## src/rtl/sysid_pkg.sv

```systemverilog
// Shared types and constants for the sysid check master.
// Holds the FSM state enum, register offsets and data width.
package sysid_pkg;

   typedef enum logic [2:0] {
      ST_IDLE,
      ST_ID_REQ,
      ST_ID_WAIT,
      ST_TS_REQ,
      ST_TS_WAIT,
      ST_FIN
   } state_t;

   localparam int SYSID_DATA_W    = 32;
   localparam int SYSID_ID_OFFSET = 0;
   localparam int SYSID_TS_OFFSET = 4;

endpackage

```

## src/rtl/sysid_check_master.sv

```systemverilog
// Avalon-MM read master that reads the sysid ID and timestamp words
// and compares them with expected values.
// Ports: clock/reset (sync, active high); start pulse;
//   avm_* read master; busy/done/pass; id_ok/ts_ok/timeout;
//   id_value/ts_value (last captured words).
module sysid_check_master
   import sysid_pkg::*;
#(
   parameter int                      ADDR_W         = 32,
   parameter logic [ADDR_W-1:0]       BASE_ADDR      = '0,
   parameter logic [SYSID_DATA_W-1:0] EXPECTED_ID    = '0,
   parameter logic [SYSID_DATA_W-1:0] EXPECTED_TS    = 32'd1374756872,
   parameter int                      TIMEOUT_CYCLES = 1024,
   parameter bit                      AUTO_START     = 1'b1
) (
   input  logic                    clock,
   input  logic                    reset,
   input  logic                    start,
   output logic [ADDR_W-1:0]       avm_address,
   output logic                    avm_read,
   input  logic                    avm_waitrequest,
   input  logic [SYSID_DATA_W-1:0] avm_readdata,
   input  logic                    avm_readdatavalid,
   output logic                    busy,
   output logic                    done,
   output logic                    pass,
   output logic                    id_ok,
   output logic                    ts_ok,
   output logic                    timeout,
   output logic [SYSID_DATA_W-1:0] id_value,
   output logic [SYSID_DATA_W-1:0] ts_value
);

   localparam int CNT_W = $clog2(TIMEOUT_CYCLES) + 1;
   localparam logic [CNT_W-1:0] CNT_LAST =
      CNT_W'(TIMEOUT_CYCLES - 1);
   localparam logic [ADDR_W-1:0] ID_ADDR =
      BASE_ADDR + ADDR_W'(SYSID_ID_OFFSET);
   localparam logic [ADDR_W-1:0] TS_ADDR =
      BASE_ADDR + ADDR_W'(SYSID_TS_OFFSET);

   state_t           state;
   logic [CNT_W-1:0] cnt;
   logic             auto_pend;

   logic accept;
   logic in_req;
   logic in_wait;
   logic cap;
   logic expire;

   assign accept  = avm_read & ~avm_waitrequest;
   assign in_req  = (state == ST_ID_REQ) |
                    (state == ST_TS_REQ);
   assign in_wait = (state == ST_ID_WAIT) |
                    (state == ST_TS_WAIT);
   assign cap     = in_wait & avm_readdatavalid;
   // A capture on the last allowed cycle beats the timeout.
   assign expire  = (in_req | in_wait) &
                    (cnt == CNT_LAST) & ~cap;

   always_ff @(posedge clock) begin
      if (reset) begin
         state       <= ST_IDLE;
         cnt         <= '0;
         auto_pend   <= AUTO_START;
         avm_read    <= 1'b0;
         avm_address <= BASE_ADDR;
         busy        <= 1'b0;
         done        <= 1'b0;
         pass        <= 1'b0;
         id_ok       <= 1'b0;
         ts_ok       <= 1'b0;
         timeout     <= 1'b0;
         id_value    <= '0;
         ts_value    <= '0;
      end else begin
         done <= 1'b0;
         unique case (state)
            ST_IDLE: begin
               if (start || auto_pend) begin
                  auto_pend   <= 1'b0;
                  state       <= ST_ID_REQ;
                  cnt         <= '0;
                  avm_read    <= 1'b1;
                  avm_address <= ID_ADDR;
                  busy        <= 1'b1;
                  pass        <= 1'b0;
                  id_ok       <= 1'b0;
                  ts_ok       <= 1'b0;
                  timeout     <= 1'b0;
               end
            end
            ST_ID_REQ, ST_TS_REQ: begin
               cnt <= cnt + 1'b1;
               if (expire) begin
                  state    <= ST_FIN;
                  avm_read <= 1'b0;
                  timeout  <= 1'b1;
                  done     <= 1'b1;
                  busy     <= 1'b0;
                  pass     <= 1'b0;
               end else if (accept) begin
                  avm_read <= 1'b0;
                  state    <= (state == ST_ID_REQ) ?
                              ST_ID_WAIT : ST_TS_WAIT;
               end
            end
            ST_ID_WAIT: begin
               cnt <= cnt + 1'b1;
               if (cap) begin
                  id_value    <= avm_readdata;
                  id_ok       <= (avm_readdata == EXPECTED_ID);
                  state       <= ST_TS_REQ;
                  cnt         <= '0;
                  avm_read    <= 1'b1;
                  avm_address <= TS_ADDR;
               end else if (expire) begin
                  state   <= ST_FIN;
                  timeout <= 1'b1;
                  done    <= 1'b1;
                  busy    <= 1'b0;
                  pass    <= 1'b0;
               end
            end
            ST_TS_WAIT: begin
               cnt <= cnt + 1'b1;
               if (cap) begin
                  ts_value <= avm_readdata;
                  ts_ok    <= (avm_readdata == EXPECTED_TS);
                  // pass is presented in FIN together with done.
                  pass     <= id_ok &
                              (avm_readdata == EXPECTED_TS);
                  state    <= ST_FIN;
                  done     <= 1'b1;
                  busy     <= 1'b0;
               end else if (expire) begin
                  state   <= ST_FIN;
                  timeout <= 1'b1;
                  done    <= 1'b1;
                  busy    <= 1'b0;
                  pass    <= 1'b0;
               end
            end
            ST_FIN: begin
               state <= ST_IDLE;
            end
            default: begin
               state    <= ST_IDLE;
               avm_read <= 1'b0;
               busy     <= 1'b0;
            end
         endcase
      end
   end

endmodule
```

## config.mk

```make
export PLATFORM = asap7
export DESIGN_NAME = sysid_check_master
export DESIGN_NICKNAME = d
export VERILOG_FILES = /design/src/rtl/sysid_pkg.sv /design/src/rtl/sysid_check_master.sv
export SDC_FILE = /design/constraint.sdc
export NUM_CORES = 1
export LEC_CHECK = 0
export ABC_CLOCK_PERIOD_IN_PS = 790
export BUFFER_PORTS_ARGS = -buffer_cell BUFx4_ASAP7_75t_R
export CAP_MARGIN = 20
export CORE_AREA = 1 1 13.2 22.5
export CORNER = WC
export CTS_CLUSTER_SIZE = 24
export DETAILED_ROUTE_END_ITERATION = 12
export DIE_AREA = 0 0 14.2 23.5
export GPL_ROUTABILITY_DRIVEN = 0
export GPL_TIMING_DRIVEN = 0
export PLACE_DENSITY = 0.51
export SYNTH_ARGS = -nofsm -noshare
export SYNTH_HDL_FRONTEND = slang
export SYNTH_SLANG_ARGS = --single-unit
```

## constraint.sdc

```tcl
# times in ps, capacitances in fF
create_clock -name clock -period 790 [get_ports clock]
set_clock_uncertainty 10 [all_clocks]
set_input_delay 0 -clock clock [delete_from_list [all_inputs] [get_ports clock]]
set_output_delay 0 -clock clock [all_outputs]
set_load 5 [all_outputs]
```

## asap7_excerpts/config.mk

```make
# From asap7/config.mk (excerpt)
# The design's config.mk overrides what is set with ?=.
export DONT_USE_CELLS          = *x1p*_ASAP7* *xp*_ASAP7*
export DONT_USE_CELLS          += SDF* ICG*
export PLACE_DENSITY ?= 0.60
export MIN_ROUTING_LAYER       ?= M2
export MIN_CLK_ROUTING_LAYER   ?= M4
export MAX_ROUTING_LAYER       ?= M7
```

## asap7_excerpts/tech.lef

```lef
# From asap7/lef/asap7_tech_1x_201209.lef (excerpt)
LAYER M1
  TYPE ROUTING ;
  DIRECTION VERTICAL ;
  PITCH 0.036 ;
  WIDTH 0.018 ;
END M1
LAYER M2
  TYPE ROUTING ;
  DIRECTION HORIZONTAL ;
  WIDTH 0.018 ;
  PITCH 0.045 0.036 ;
END M2
LAYER M3
  TYPE ROUTING ;
  DIRECTION VERTICAL ;
  PITCH 0.036 ;
  WIDTH 0.018 ;
END M3
LAYER M4
  TYPE ROUTING ;
  DIRECTION HORIZONTAL ;
  PITCH 0.048 ;
  WIDTH 0.024 ;
END M4
LAYER M5
  TYPE ROUTING ;
  DIRECTION VERTICAL ;
  PITCH 0.048 ;
  WIDTH 0.024 ;
END M5
LAYER M6
  TYPE ROUTING ;
  DIRECTION HORIZONTAL ;
  PITCH 0.064 ;
  WIDTH 0.032 ;
END M6
LAYER M7
  TYPE ROUTING ;
  DIRECTION VERTICAL ;
  PITCH 0.064 ;
  WIDTH 0.032 ;
  TYPE ROUTING ;
  DIRECTION VERTICAL ;
END M7
# From asap7/lef/asap7sc7p5t_28_R_1x_220121a.lef (excerpt)
SITE asap7sc7p5t
  CLASS CORE ;
  SIZE 0.054 BY 0.270 ;
END asap7sc7p5t
```

## asap7_excerpts/setRC.tcl

```tcl
# From asap7/setRC.tcl (excerpt)
# kohm/um and fF/um, for estimates until the routed wires are extracted.
set_layer_rc -layer M2 -resistance 4.62311E-02 -capacitance 1.84542E-01
set_layer_rc -layer M3 -resistance 3.63251E-02 -capacitance 1.53955E-01
set_layer_rc -layer M4 -resistance 2.03083E-02 -capacitance 1.89434E-01
set_layer_rc -layer M5 -resistance 1.93005E-02 -capacitance 1.71593E-01
set_layer_rc -layer M6 -resistance 1.18619E-02 -capacitance 1.76146E-01
set_layer_rc -layer M7 -resistance 1.25311E-02 -capacitance 1.47030E-01
set_wire_rc -signal -resistance 3.23151E-02 -capacitance 1.73323E-01
set_wire_rc -clock -resistance 5.13971E-02 -capacitance 1.44549E-01
```

## asap7_excerpts/cells.lib

```liberty
/* Parts of the Liberty data used for synthesis and timing (excerpt, values as in the source).
   Cells: for some kinds of gate, the type with the most total area after synthesis (run 1). It also
   covers part of the worst setup path after synthesis (run 1). Some of that path's arcs have their
   delay table, with only the index points near the path's slews and loads. Of an arc's conditions,
   only those that set its delay on the path are kept. The other tables are samples, cut to their
   first index points. All files have the units and conditions of the first. Everything else is left
   out. */
/* asap7/lib/NLDM/asap7sc7p5t_AO_RVT_SS_nldm_211120.lib.gz */
library (asap7sc7p5t_AO_RVT_SS_nldm_211120) {
  delay_model : table_lookup;
  capacitive_load_unit (1,ff);
  leakage_power_unit : "1pW";
  time_unit : "1ps";
  voltage_unit : "1V";
  nom_temperature : 100;
  nom_voltage : 0.63;
  operating_conditions (PVT_0P63V_100C) {
    process : 1;
    temperature : 100;
    voltage : 0.63;
  }
  lu_table_template (delay_template_7x7_x1) {
    variable_1 : input_net_transition;
    variable_2 : total_output_net_capacitance;
  }
  cell (AO21x1_ASAP7_75t_R) {
    area : 0.08748;
    pin (Y) {
      direction : output;
      function : "(A1 * A2) + (B)";
      timing () {
        related_pin : "A1";
        timing_sense : positive_unate;
        timing_type : combinational;
        cell_fall (delay_template_7x7_x1) {
          index_1 ("20, 40");
          index_2 ("0.72, 1.44");
          values ( \
            "33.9511, 38.566", \
            "39.9389, 44.5827" \
          );
        }
      }
    }
    pin (A1) {
      direction : input;
      capacitance : 0.514506;
    }
    pin (A2) {
      direction : input;
      capacitance : 0.528252;
    }
    pin (B) {
      direction : input;
      capacitance : 0.529141;
    }
  }
}
/* asap7/lib/NLDM/asap7sc7p5t_INVBUF_RVT_SS_nldm_220122.lib.gz */
library (asap7sc7p5t_INVBUF_RVT_SS_nldm_211120) {
  lu_table_template (delay_template_7x7_x1) {
    variable_1 : input_net_transition;
    variable_2 : total_output_net_capacitance;
  }
  power_lut_template (power_template_7x7_x1) {
    variable_1 : input_transition_time;
    variable_2 : total_output_net_capacitance;
  }
  cell (BUFx2_ASAP7_75t_R) {
    area : 0.0729;
    leakage_power () {
      value : 1885.9;
    }
    pin (Y) {
      direction : output;
      function : "A";
      internal_power () {
        related_pin : "A";
        rise_power (power_template_7x7_x1) {
          index_1 ("5, 10");
          index_2 ("1.44, 2.88, 5.76");
          values ( \
            "0.136934, 0.143171, 0.148052", \
            "0.135041, 0.141069, 0.146002" \
          );
        }
      }
    }
    pin (A) {
      direction : input;
      capacitance : 0.5065;
    }
  }
  cell (BUFx6f_ASAP7_75t_R) {
    area : 0.1458;
    pin (Y) {
      direction : output;
      function : "A";
      timing () {
        related_pin : "A";
        timing_sense : positive_unate;
        timing_type : combinational;
        cell_fall (delay_template_7x7_x1) {
          index_1 ("20, 40, 80");
          index_2 ("2.88, 5.76, 11.52");
          values ( \
            "28.8082, 32.1925, 37.8381", \
            "35.6888, 39.0962, 44.7122", \
            "45.8207, 49.4843, 55.4354" \
          );
        }
      }
    }
    pin (A) {
      direction : input;
      capacitance : 1.11924;
    }
  }
  cell (INVx1_ASAP7_75t_R) {
    area : 0.04374;
    leakage_power () {
      value : 707.158;
    }
    pin (Y) {
      direction : output;
      function : "!A";
    }
    pin (A) {
      direction : input;
      capacitance : 0.578766;
    }
  }
}
/* asap7/lib/NLDM/asap7sc7p5t_OA_RVT_SS_nldm_211120.lib.gz */
library (asap7sc7p5t_OA_RVT_SS_nldm_211120) {
  lu_table_template (delay_template_7x7_x1) {
    variable_1 : input_net_transition;
    variable_2 : total_output_net_capacitance;
  }
  cell (OA211x2_ASAP7_75t_R) {
    area : 0.11664;
    leakage_power () {
      value : 2244.72;
    }
    pin (Y) {
      direction : output;
      function : "(A1 * B * C) + (A2 * B * C)";
      timing () {
        related_pin : "B";
        timing_sense : positive_unate;
        timing_type : combinational;
        when : "(A1 * A2 * C)";
        cell_fall (delay_template_7x7_x1) {
          index_1 ("10, 20");
          index_2 ("1.44, 2.88");
          values ( \
            "54.3689, 60.5942", \
            "57.5715, 63.7942" \
          );
        }
      }
    }
    pin (A1) {
      direction : input;
      capacitance : 0.452518;
    }
    pin (A2) {
      direction : input;
      capacitance : 0.481403;
    }
    pin (B) {
      direction : input;
      capacitance : 0.364942;
    }
    pin (C) {
      direction : input;
      capacitance : 0.375156;
    }
  }
}
/* asap7/lib/NLDM/asap7sc7p5t_SEQ_RVT_SS_nldm_220123.lib */
library (asap7sc7p5t_SEQ_RVT_SS_nldm_220123) {
  lu_table_template (delay_template_7x7) {
    variable_1 : input_net_transition;
    variable_2 : total_output_net_capacitance;
  }
  power_lut_template (passive_power_template_7x1) {
    variable_1 : input_transition_time;
  }
  cell (DFFHQNx1_ASAP7_75t_R) {
    area : 0.2916;
    leakage_power () {
      value : 3148.24;
    }
    pin (QN) {
      direction : output;
      function : "IQN";
      timing () {
        related_pin : "CLK";
        timing_sense : non_unate;
        timing_type : rising_edge;
        cell_fall (delay_template_7x7) {
          index_1 ("5, 10, 20");
          index_2 ("1.44, 2.88, 5.76");
          values ( \
            "77.2515, 90.3294, 109.369", \
            "79.0601, 92.1511, 111.196", \
            "82.6789, 95.7604, 114.813" \
          );
        }
      }
    }
    pin (CLK) {
      direction : input;
      capacitance : 0.446638;
      internal_power () {
        when : "(!D * !QN)";
        fall_power (passive_power_template_7x1) {
          index_1 ("5, 10, 20");
          values ( \
            "0.451302, 0.449199, 0.445102" \
          );
        }
      }
    }
    pin (D) {
      direction : input;
      capacitance : 0.524726;
    }
    ff (IQN,IQNN) {
      clocked_on : "CLK";
      next_state : "!D";
    }
  }
}
/* asap7/lib/NLDM/asap7sc7p5t_SIMPLE_RVT_SS_nldm_211120.lib.gz */
library (asap7sc7p5t_SIMPLE_RVT_SS_nldm_211120) {
  lu_table_template (delay_template_7x7_x1) {
    variable_1 : input_net_transition;
    variable_2 : total_output_net_capacitance;
  }
  cell (OR4x1_ASAP7_75t_R) {
    area : 0.10206;
    pin (Y) {
      direction : output;
      function : "(A) + (B) + (C) + (D)";
      timing () {
        related_pin : "A";
        timing_sense : positive_unate;
        timing_type : combinational;
        cell_fall (delay_template_7x7_x1) {
          index_1 ("40, 80, 160");
          index_2 ("2.88, 5.76, 11.52");
          values ( \
            "73.6193, 90.342, 119.919", \
            "83.9587, 100.724, 130.36", \
            "98.5347, 115.88, 146.335" \
          );
        }
      }
    }
    pin (A) {
      direction : input;
      capacitance : 0.553988;
    }
    pin (B) {
      direction : input;
      capacitance : 0.50988;
    }
    pin (C) {
      direction : input;
      capacitance : 0.505853;
    }
    pin (D) {
      direction : input;
      capacitance : 0.524946;
    }
  }
}
```

Word level (Yosys, flattened, before mapping)
Cells that the tools add are included.
Storage, ports and cells
  output and inout port bits: 103
  input bits: 37
  bits in registers: 118
Cells by class
  eq/ne operators: 13
  bitwise logic cells: 12
  add/subtract/negate cells: 1
  reductions and logical operators: 23
  multiplexer cells: 39
Operator list (number)
  $mux W32: 2
  $pmux W32 S2: 1
  $pmux W11 S3: 1
  $eq A32 B31 Y1 const B: 1
  $logic_not A32 Y1: 1
  $mux W11: 2
  $mux W3: 7
  $mux W1: 18
  $reduce_and A3 Y1: 5
  $pmux W3 S4: 1
  $add A11 B1 Y11 const B: 1
  $eq A11 B10 Y1 const B: 1
  $ne A2 B2 Y1 const B: 5
  $reduce_and A2 Y1: 5
  $pmux W1 S4: 2
  $eq A3 B2 Y1 const B: 2
  $eq A3 B3 Y1 const B: 2
  $pmux W1 S3: 2
  $reduce_bool A3 Y1: 2
  $reduce_or A2 Y1: 3
  $and A1 B1 Y1: 5
  $pmux W1 S5: 1
  $not A1 Y1: 4
  $pmux W1 S2: 2
  9 further kinds: 12

Logic depth before layout (Yosys ltp)
Gate-level depths: netlist (run 1).
  depth in word-level cells: 8
  depth in mapped cells: 8
  depth with buffers taken out: 5

Worst setup path before layout (run 1)
OpenSTA, ideal clock, no wires.
  path kind: register to register
  from: register cnt[0]
  to: register busy
  path slack: 335.9 ps
  required time: 772.1 ps
  data arrival time: 436.2 ps
  buffers on the path: 1
  clock period less this slack: 454.1 ps
  cell stages (with the launch flop): 7
  path through: DFFHQNx1 > OR4x1 > OR5x1 > OR3x1 > AO21x1 > OA211x2 > BUFx6f
On the way
  word-level cells in the longest chain between the ends: 6
RTL lines
  start, declared: line sysid_check_master.sv:43  | logic [CNT_W-1:0] cnt;
  start signal, assigned: line sysid_check_master.sv:95  | cnt <= cnt + 1'b1;
  start signal, assigned: line sysid_check_master.sv:110  | cnt <= cnt + 1'b1;
  start signal, assigned: line sysid_check_master.sv:127  | cnt <= cnt + 1'b1;
  $eq A11 B10 Y1 (*): line sysid_check_master.sv:60  | (cnt == CNT_LAST) & ~cap;
  $and A1 B1 Y1 (*): line sysid_check_master.sv:59  | assign expire = (in_req | in_wait) &
  $and A1 B1 Y1 (*): line sysid_check_master.sv:60
  $mux W1 (*)
  $mux W1, on equally long branches
  $pmux W1 S5 (*)
  end signal, assigned: line sysid_check_master.sv:69  | busy <= 1'b0;
  end signal, assigned: line sysid_check_master.sv:87  | busy <= 1'b1;
  end signal, assigned: line sysid_check_master.sv:101  | busy <= 1'b0;
  end, declared: line sysid_check_master.sv:24  | output logic busy,
Every way passes the cells marked *; elsewhere a longest branch is shown, timed or not. The select of a mux whose other input is x is not followed.
A chain may end at the register's enable or synchronous reset.

Final worst setup path (run 1)
Same ends and word-level chain as after synthesis.

The excerpt's cells in the synthesized netlist (run 1)
Cells by type
  DFFHQNx1: number 87, area 25.369 µm²
  BUFx2: number 121, area 8.821 µm²
  OA211x2: number 68, area 7.932 µm²
  INVx1: number 82, area 3.587 µm²
  OR4x1: number 11, area 1.123 µm²
  AO21x1: number 7, area 0.612 µm²
  BUFx6f: number 1, area 0.146 µm²
  types not in the excerpt (23): number 165, area 16.155 µm²
  all cells: number 542, area 63.744 µm²

Slew, load and delay along the worst setup path after synthesis (run 1)
OpenSTA, ideal clock, no wires.
Launch
  path kind: register to register
  clock arrival at the launching flip-flop: 0.0 ps
Arcs
  DFFHQNx1: arc CLK to QN, edge in and out rise to fall, input slew 0.0 ps, fanout 4, load capacitance 2.97 fF, cell delay 89.1 ps
  OR4x1: arc A to Y, edge in and out fall to fall, input slew 55.8 ps, fanout 7, load capacitance 3.27 fF, cell delay 79.9 ps
  OR5x1: arc D to Y, edge in and out fall to fall, input slew 48.2 ps, fanout 3, load capacitance 2.05 fF, cell delay 88.9 ps
  OR3x1: arc C to Y, edge in and out fall to fall, input slew 40.9 ps, fanout 4, load capacitance 2.36 fF, cell delay 61.4 ps
  AO21x1: arc A1 to Y, edge in and out fall to fall, input slew 35.0 ps, fanout 1, load capacitance 0.36 fF, cell delay 36.1 ps
  OA211x2: arc B to Y, edge in and out fall to fall, input slew 12.2 ps, fanout 1, load capacitance 1.12 fF, cell delay 53.7 ps
  BUFx6f: arc A to Y, edge in and out fall to fall, input slew 22.9 ps, fanout 1, load capacitance 0.52 fF, cell delay 27.0 ps
End of the path
  data arrival time: 436.2 ps
  required time: 772.1 ps
  path slack: 335.9 ps

==> run metrics, run 1 <==
Max Slew Vio Count=0; final setup fails=0; Finished Layout Cells=889; Synth Cell Area=63.7 um2; Syn Area/Cell=0.118 um2; CP peak stage delay=about 100 ps; # DRC=0; Leakage Power=1370 nW; Final Critical Period=between 400 and 500 ps; post_cts resized=0; fraction of registers with async set/reset=0%; Clock Pin Slew Worst Setup and Hold Paths=27 ps; via-per-instance ratio=5.43; share of power burned in registers=37.8%; clk buf depth=2; Filler Cell Count=1354; combinational fraction of design power=a little over 40%; worst vdd ir=0.934 mV; Post-Route Setup TNS=0 ps; largest net degree at the start of global routing=15; gr usage total=about 6.2%; Mapped Cells=542; Worst Setup End Kind=register; Sw Share=33.9%; status=finished clean; boundary pin count=140; share of layout cells above drive strength 1=56.6%; Crit path required time=about 860 ps; CTS Root Buffer Type=BUFx8; Yosys top cell area share=between 30% and 40%; Fin Hold WS=approximately 4.4 ps; clock sinks=87; synth warn=1; first-pass GRT wire length=2510 um; placed cell count=836; post-synthesis register bit count=87; Rows=79; diodes inserted=0; Worst Hold Class=in2reg; CTS Buf Count=9; DIE WIDTH=14.2 um; maximum clock rate=2040 MHz; Most used DFF post-synth=DFFHQNx1; WL per Instance=1.88 um; Layout area overhead=34.1%; Rel. slew slack=67.9%; Starting Density=between 20% and 30%; First-pass DRT Iterations=3; Post-DP HPWL=1320 um; vias in the first global route=4753; Setup CP Type=reg2reg; Worst Setup Start Kind=register; clock power share=21.4%; DR iter-0 viols=37; Max Cap Viol=0; RSZ-0062 raised after global routing=no; Die H=23.5 um; Clock Latency Late Sink=80 ps; core area=259 um2; final hold vios=0; total grt overflow=0; Netlist cell types=30; NetSw=~0.12 mW; largest area contributor in the netlist=DFFHQNx1; crit path cell chain=OR4x1 > OR5x1 > OR3x1 > AO21x1 > OA211x2 > BUFx6f; actual slew at the worst max-slew pin=103 ps; Area contributors post-synth=DFFHQNx1, BUFx2, OA211x2, INVx1, NAND2x1; routed wire length=around 1700 um; Worst Path Max Fanout=7; post-route ant nets=0; CP arrival=557 ps; final net count=763; H-tree depth=3; slowest CP cell=DFFHQNx1; FF-to-FF setup slack=300 ps; Die ar.=334 um2; fin crit share=62.0%; Int Pwr=0.240 mW; PwrDens=4260 nW/um2; Port Buffers=between 100 and 150; CTS tree=built; post-synthesis sequential area ratio=39.8%; via count=4829
[state kept, by name (all words and copies together) (netlist names)]
| signal | count |
|---|---|
| done | 1 |
| timeout | 1 |
| cnt | 11 |
| pass | 1 |
| state | 3 |
| busy | 1 |
| ts_ok | 1 |
| id_ok | 1 |
| avm_address | 1 |
| id_value | 32 |
| avm_read | 1 |
| auto_pend | 1 |
| ts_value | 32 |
[cell type report]
cell class / instances / area [um2] / area share (%)
Buffer: 125 / 9.23 / 10.8
Clock buffer: 12 / 2.01 / 2.35
Clock inverter: 4 / 0.321 / 0.375
Inverter: 82 / 3.59 / 4.19
Multi-Input combinational cell: 247 / 25.5 / 29.8
Sequential cell: 87 / 25.4 / 29.7
Tap cell: 158 / 4.61 / 5.39
Tie cell: 31 / 1.36 / 1.59
Timing Repair Buffer: 143 / 13.5 / 15.8
[cells by family (layout without fill, tap and decap cells)]
logic type                count (synthesis)  count (layout)  synth area share, %
other                                     1              31               0.0686
and+or+nand+nor                         143             143                 20.6
DFF                                      87              87                 39.8
xor gates and xnor gates                  6               6                 1.51
buffers and inverters                   207             366                 20.1
AOI/OAI and AO/OA                        98              98                 17.9
[critical path, delay by kind of cell (launching register included)]
kind            cells  cell delay, ps
simple gates        3             250
buf+inv             1              27
compound gates      2              96
flops               1             102
[routing by layer]
layer	global-route usage (%)	wire length, um	vias to the layer above
M6	0	0	0
M5	2.75	79	0
M4	2.55	133	68
M1	-	-	2006
M7	0	0	-
M3	13.6	866	193
M2	11.5	597	2562
[cell usage in the layout, fill, tap and decap left out, drive strengths merged, types with 2 or more instances in the layout]
cell type    n
INV         86
AO21         7
AND4         4
NOR2        12
OA211       68
XOR2         4
TIELO       31
OR5          5
NAND2       40
OAI21        4
XNOR2        2
OA21         9
AND3        11
AND2         9
DFFHQN      87
AO221        2
OR2         36
OR4         11
BUF        280
AOI21        4
NOR3         2
OR3         11
[synthesized netlist by cell type (all sizes together), types with 5 or more instances]
cell / instances
AND2: 9
OA211: 68
AO21: 7
OR3: 11
OR4: 11
OR2: 36
NAND2: 40
AND3: 11
BUF: 125
NOR2: 12
OA21: 9
DFFHQN: 87
INV: 82
OR5: 5
[power groups by stage]
| stage | clock network, mW | registers [mW] | logic, mW |
|---|---|---|---|
| floorplan | 0 | 0.141 | 0.112 |
| global route | 0.0836 | 0.139 | 0.156 |
| detailed placement | 0 | 0.142 | 0.147 |
| finish | 0.0781 | 0.138 | 0.149 |
| CTS | 0.0802 | 0.138 | 0.150 |
| global placement | 0 | 0.142 | 0.147 |
[final timing paths]
check | startpoint | endpoint | depth (start not counted)
max reg2reg | cnt[0] | busy | 6
min | avm_readdata[20] | id_value[20] | 3
max | cnt[0] | busy | 6
min reg2reg | timeout | timeout | 1
[repair_timing]
item	CTS	global route
hold buffers	35	2
endpoints found under the hold margin	34	2
setup buffers	0	0
endpoints found under the setup margin	0	0
[per-stage QoR]
| step | power (mW) | instance area, um2 | worst slack [ps] | util (%) |
|---|---|---|---|---|
| after floorplan | 0.253 | 65.1 | 336 | - |
| after global placement | 0.289 | 80.5 | 302 | 31.1 |
| after detailed placement | 0.289 | 80.5 | 303 | 31.1 |
| after CTS | 0.368 | 85.4 | 299 | 32.9 |
| after global routing | 0.378 | 85.5 | 285 | 33.0 |
| final | 0.364 | 85.5 | 300 | 33.0 |
Power figures use the tool's default switching activity.
==> run 2, diff against run 1 <==
--- a/config.mk
+++ b/config.mk
@@ -5,7 +5,7 @@
 export SDC_FILE = /design/constraint.sdc
 export NUM_CORES = 1
 export LEC_CHECK = 0
-export ABC_CLOCK_PERIOD_IN_PS = 790
+export ABC_CLOCK_PERIOD_IN_PS = 470
 export BUFFER_PORTS_ARGS = -buffer_cell BUFx4_ASAP7_75t_R
 export CAP_MARGIN = 20
 export CORE_AREA = 1 1 13.2 22.5
==> constraint.sdc (replaced) <==
# times in ps, capacitances in fF
create_clock -name clock -period 470 [get_ports clock]
set_clock_uncertainty 10 [all_clocks]
set_input_delay 0 -clock clock [delete_from_list [all_inputs] [get_ports clock]]
set_output_delay 0 -clock clock [all_outputs]
set_load 5 [all_outputs]
==> run metrics, run 2 (synthesized netlist as in run 1, its figures left out) <==
Post-Layout Inst Area=86.4 um2 (+1.0%); H-tree depth=3 (unchanged); Max Cap Viol=0 (unchanged); post-route ant nets=0 (unchanged); top flop regs=id_value x32, ts_value x32, cnt x11; Leakage Power=1400 nW (+1.5%); crit path cell chain=OR4x1 > OR5x1 > OR3x1 > AO21x1 > OA211x2 > BUFx6f; Levels on crit path=6 (unchanged); vias in the first global route=4778 (+0.53%); share of power burned in registers=37.4% (-0.4 points); Port Buffers=106 (unchanged); Post-Route Setup TNS=0 ps (unchanged); share of layout cells above drive strength 1=57.4% (+0.80 points); First-pass DRT Iterations=4 (+1); Die H=23.5 um (unchanged); worst vdd ir=1.58 mV (+69%); Setup CP Type=reg2reg; CTS Buf Count=9 (unchanged); # DRC=0 (unchanged); Fin Hold WS=1.35 ps (-3.06 ps); combinational fraction of design power=41.3% (+0.5 points); first-pass GRT wire length=2510 um (+0.28%); total grt overflow=0 (unchanged); via count=4888 (+1.2%); boundary pin count=140 (unchanged); CP arrival=528 ps (-29 ps); maximum clock rate=2170 MHz (+6.2%); via-per-instance ratio=5.44 (+0.21%); core area=259 um2 (unchanged); post-layout util=33.3% (+0.34 points); Die ar.=334 um2 (unchanged); Clock Latency Late Sink=80 ps (about the same); Worst Path Max Fanout=5 (-2); CTS tree=built; DIE WIDTH=14.2 um (unchanged); final setup fails=0 (unchanged); CP peak stage delay=103 ps (+2 ps); Crit path required time=537 ps (-320 ps); Post-DP HPWL=1320 um (unchanged); RSZ-0062 raised after global routing=no; Worst Setup End Kind=register; placed cell count=836 (unchanged); Rows=79 (unchanged); CTS Root Buffer Type=BUFx8; Max Slew Vio Count=0 (unchanged); clock power share=21.3% (about the same); Layout area overhead=35.5%; final net count=772 (+1.2%); hold depth=4 (+1); final hold vios=0 (unchanged); Int Pwr=0.405 mW (+69%); fin crit share=98.2% (+36 points); routed wire length=1680 um (+0.48%); commonest cells after routing, fill and taps aside=BUFx2, BUFx4, DFFHQNx1; Starting Density=24.6% (unchanged); Final Critical Period=461 ps (-28.5 ps); gr usage total=6.26% (+0.019 points); Sw Share=34.0% (+0.14 points); PwrDens=7130 nW/um2 (+67%); Worst Hold Class=in2reg; Clock Pin Slew Worst Setup and Hold Paths=28 ps (about the same); Reg2Reg Depth=6 (unchanged); Finished Layout Cells=898 (+1.0%); actual slew at the worst max-slew pin=106 ps (+3.00 ps); WL per Instance=1.87 um (-0.53%); largest net degree at the start of global routing=15 (unchanged); diodes inserted=0 (unchanged); slowest CP cell=DFFHQNx1; Worst Setup Start Kind=register; Buf/Inv on CP=1 (unchanged); status=finished clean; clk buf depth=2 (unchanged); commonest non-fill, non-tap cell in the layout=BUFx2; clock sinks=87 (unchanged); Placed Area=80.5 um2 (unchanged); Rel. slew slack=66.9% (-0.94 points); DR iter-0 viols=39 (+5.4%); Top delay family on crit path=simple AND/OR/NAND/NOR gates; NetSw=0.209 mW (+70%)
## run 2: changes by cell type in the layout (fill, tap and decap cells not counted)
| cell | before | now |
|---|---|---|
| NOR2x1 | 12 | 10 |
| BUFx2 | 158 | 161 |
| BUFx3 | 3 | 8 |
| NOR2x2 | 0 | 2 |
| BUFx4f | 2 | 3 |
## run 2: per-layer routing
metal,vias to the layer above,GRT usage (%),wire [um]
M2,2595,11.5,595
M4,68,2.55,136
M5,0,2.82,82
M7,-,0,0
M6,0,0,0
M1,2024,-,-
M3,201,13.6,868
## run 2: power by group through the flow
stage	clock network [mW]	registers, mW	logic [mW]
floorplan	0	0.236	0.188
global placement	0	0.238	0.246
detailed placement	0	0.238	0.246
CTS	0.135	0.231	0.255
global route	0.141	0.232	0.267
finish	0.131	0.230	0.254
## run 2: final cells by class
| type | count | area [um2] |
|---|---|---|
| clock buffers | 12 | 2.01 |
| fillers | 1352 | 173 |
| inverters | 82 | 3.59 |
| tie cells | 31 | 1.36 |
| repair buffers | 153 | 14.3 |
| plain buffers | 124 | 9.24 |
| multi-input cells | 247 | 25.6 |
| clock inverters | 4 | 0.321 |
| flip-flops and latches | 87 | 25.4 |
| well taps | 158 | 4.61 |
## run 2: what timing repair did
item	CTS	global route
cloned	0	0
gates resized for setup	4	4
endpoints found under the setup margin	28	26
hold endpoints to repair	33	2
pin swaps	5	7
hold buffers	34	2
setup buffers	6	5
## run 2: tightest hold or removal path: cells and delay by family
kind            cells  cell delay, ps
compound gates      1              32
buf+inv             2              55
simple gates        1              23
## run 2: worst paths after layout
path | from | end | slack, ps
setup / recovery | cnt[4] | busy | 9
hold / removal | reset | state[1] | 1
setup reg to reg | cnt[4] | busy | 9
hold reg to reg | timeout | timeout | 79
## run 2: metrics by stage
stage / setup slack (ps) / power, mW
floorplan: 15.9 / 0.425
global placement: -18.3 / 0.484
detailed placement: -17.4 / 0.484
CTS: -0.750 / 0.621
global route: 1.53 / 0.639
finish: 8.69 / 0.616
==> run 3, diff against run 2 <==
--- a/config.mk
+++ b/config.mk
@@ -14,8 +14,8 @@
 export DETAILED_ROUTE_END_ITERATION = 12
 export DIE_AREA = 0 0 14.2 23.5
 export GPL_ROUTABILITY_DRIVEN = 0
-export GPL_TIMING_DRIVEN = 0
 export PLACE_DENSITY = 0.51
 export SYNTH_ARGS = -nofsm -noshare
 export SYNTH_HDL_FRONTEND = slang
 export SYNTH_SLANG_ARGS = --single-unit
+export TNS_END_PERCENT = 100
==> run metrics, run 3 (synthesized netlist as in run 1, its figures left out) <==
placed cell count=730 (-13%); # Post-CTS Setup Buffers=0 (-6); share of layout cells above drive strength 1=52.0% (-5.5 points); via-per-instance ratio=5.65 (+3.7%); diodes inserted=0 (unchanged); gr usage total=5.94% (-0.33 points); final hold vios=0 (unchanged); vias in the first global route=4655 (-2.6%); Filler Cell Count=1220 (-9.8%); CTS Buf Count=9 (unchanged); actual slew at the worst max-slew pin=175 ps (+68.8 ps); origin of the critical flop-to-flop path=state[1]; H-tree depth=3 (unchanged); RR Endpoint=busy; Finished Layout Cells=816 (-9.1%); Starting Density=24.6% (unchanged); status=finished clean; Clock Latency Late Sink=81 ps (about the same); slowest CP cell=DFFHQNx1; Max Slew Vio Count=0 (unchanged); Sequential Area=25.4 um2 (unchanged); Top delay family on crit path=simple AND/OR/NAND/NOR gates; area of the multi-input gates=25.5 um2 (-0.45%); Rel. slew slack=45.4% (-22 points); CP peak stage delay=93 ps (-10 ps); Worst Setup End Kind=register; CTS Root Buffer Type=BUFx8; Critical Path Start=state[1]; routed wire length=1560 um (-7.1%); crit path cell chain=BUFx3 > NAND2x1 > XNOR2x2 > OR3x1 > AO21x1 > OA211x2; clk buf depth=2 (unchanged); Layout area overhead=25.7%; Worst Setup Start Kind=register; Die H=23.5 um (unchanged); clock sinks=87 (unchanged); commonest cells after routing, fill and taps aside=BUFx4, DFFHQNx1, BUFx2; via count=4607 (-5.7%); Post-Route Setup TNS=0 ps (unchanged); DR WL M3=789 um (-9.1%); Setup CP Type=reg2reg; M2 WL=531 um (-11%); CP arrival=505 ps (-23 ps); Worst Path Max Fanout=11 (+6); boundary pin count=140 (unchanged); FF-to-FF setup slack=28 ps (+19 ps); Placed Area=72.8 um2 (-9.5%); # DRC=0 (unchanged); commonest non-fill, non-tap cell in the layout=BUFx4; core area=259 um2 (unchanged); Port Buffers=108 (+1.9%); RSZ-0062 raised after global routing=no; Post-DP HPWL=1140 um (-14%); overall power=0.588 mW (-4.5%); final setup fails=0 (unchanged); DIE WIDTH=14.2 um (unchanged); Levels on crit path=6 (unchanged); Reg2Reg Depth=6 (unchanged); Die ar.=334 um2 (unchanged); worst vdd ir=1.66 mV (+5.1%); total grt overflow=0 (unchanged); maximum clock rate=2260 MHz (+4.3%); largest net degree at the start of global routing=40 (+25); top sig layer=M5; Post-Layout Inst Area=80.1 um2 (-7.2%); post-route ant nets=0 (unchanged); M4 wire len=154 um (+13%); worst setup path end=busy; final net count=690 (-11%); Rows=79 (unchanged); Max Cap Viol=0 (unchanged); PwrDens=7330 nW/um2 (+2.9%); Final Critical Period=442 ps (-19.1 ps); top flop regs=id_value x32, ts_value x32, cnt x11; fin crit share=94.1% (-4.1 points); First-pass DRT Iterations=4 (unchanged); Worst Hold Class=in2reg; Fin Hold WS=6.71 ps (+5.36 ps); Crit path required time=533 ps (-4 ps); CTS tree=built; Clock Pin Slew Worst Setup and Hold Paths=26 ps (about the same); WL per Instance=1.92 um (+2.2%); first-pass GRT wire length=2400 um (-4.6%); Leakage Power=1180 nW (-15%); Buf/Inv on CP=1 (unchanged); DR iter-0 viols=95 (+140%)
-- run 3: worst min-delay path by stage --
stage                      start          end  slack (ps)  cells past startpoint
6_report       avm_readdatavalid         done           7                      4
3_3_place_gp               reset        ts_ok          37                      2
2_1_floorplan              start      timeout          21                      2
3_5_place_dp               reset        ts_ok          36                      2
5_1_grt        avm_readdatavalid         done           7                      4
4_1_cts          avm_readdata[3]  id_value[3]         0.4                      3
-- run 3: metrics by stage --
step | util, % | setup slack [ps]
6_report | 30.9 | 27.8
5_1_grt | 30.9 | 18.2
4_1_cts | 30.9 | 32.5
3_5_place_dp | 28.1 | 37.4
3_3_place_gp | 28.1 | 43.8
2_1_floorplan | - | 15.9
-- run 3: repair_timing --
action / in CTS / in global routing
endpoints found under the hold margin: 61 / 1
gates resized for setup: 0 / 0
hold buffers: 69 / 1
-- run 3: layout make-up --
type                       count  area share, %
clock inverter                 2          0.218
tie                           31           1.69
sequential                    87           31.7
tap                          158           5.75
inverter                      82           4.49
clock buffer                  14           2.53
multi-input combinational    247           31.8
timing repair buffer         195           21.8
-- run 3: per-layer routing --
layer  vias up  global-route usage, %
M2        2419                   10.8
M3         258                   12.4
M4          70                   2.95
M5           0                   2.78
M7           -                      0
M6           0                      0
M1        1860                      -
-- run 3: power by group --
group	switching, mW	internal (mW)	total [mW]
clock	0.0609	0.0635	0.124
combinational	0.124	0.107	0.231
sequential	0.0158	0.216	0.232
total	0.201	0.386	0.588
-- run 3: worst reg2reg max path, delay by kind of cell, from the launching register on --
kind	cells	stage delay (ps)
AOI/OAI and AO/OA	2	91
xor gates and xnor gates	1	77
buffers and inverters	1	53
DFF	1	93
and+or+nand+nor	2	113
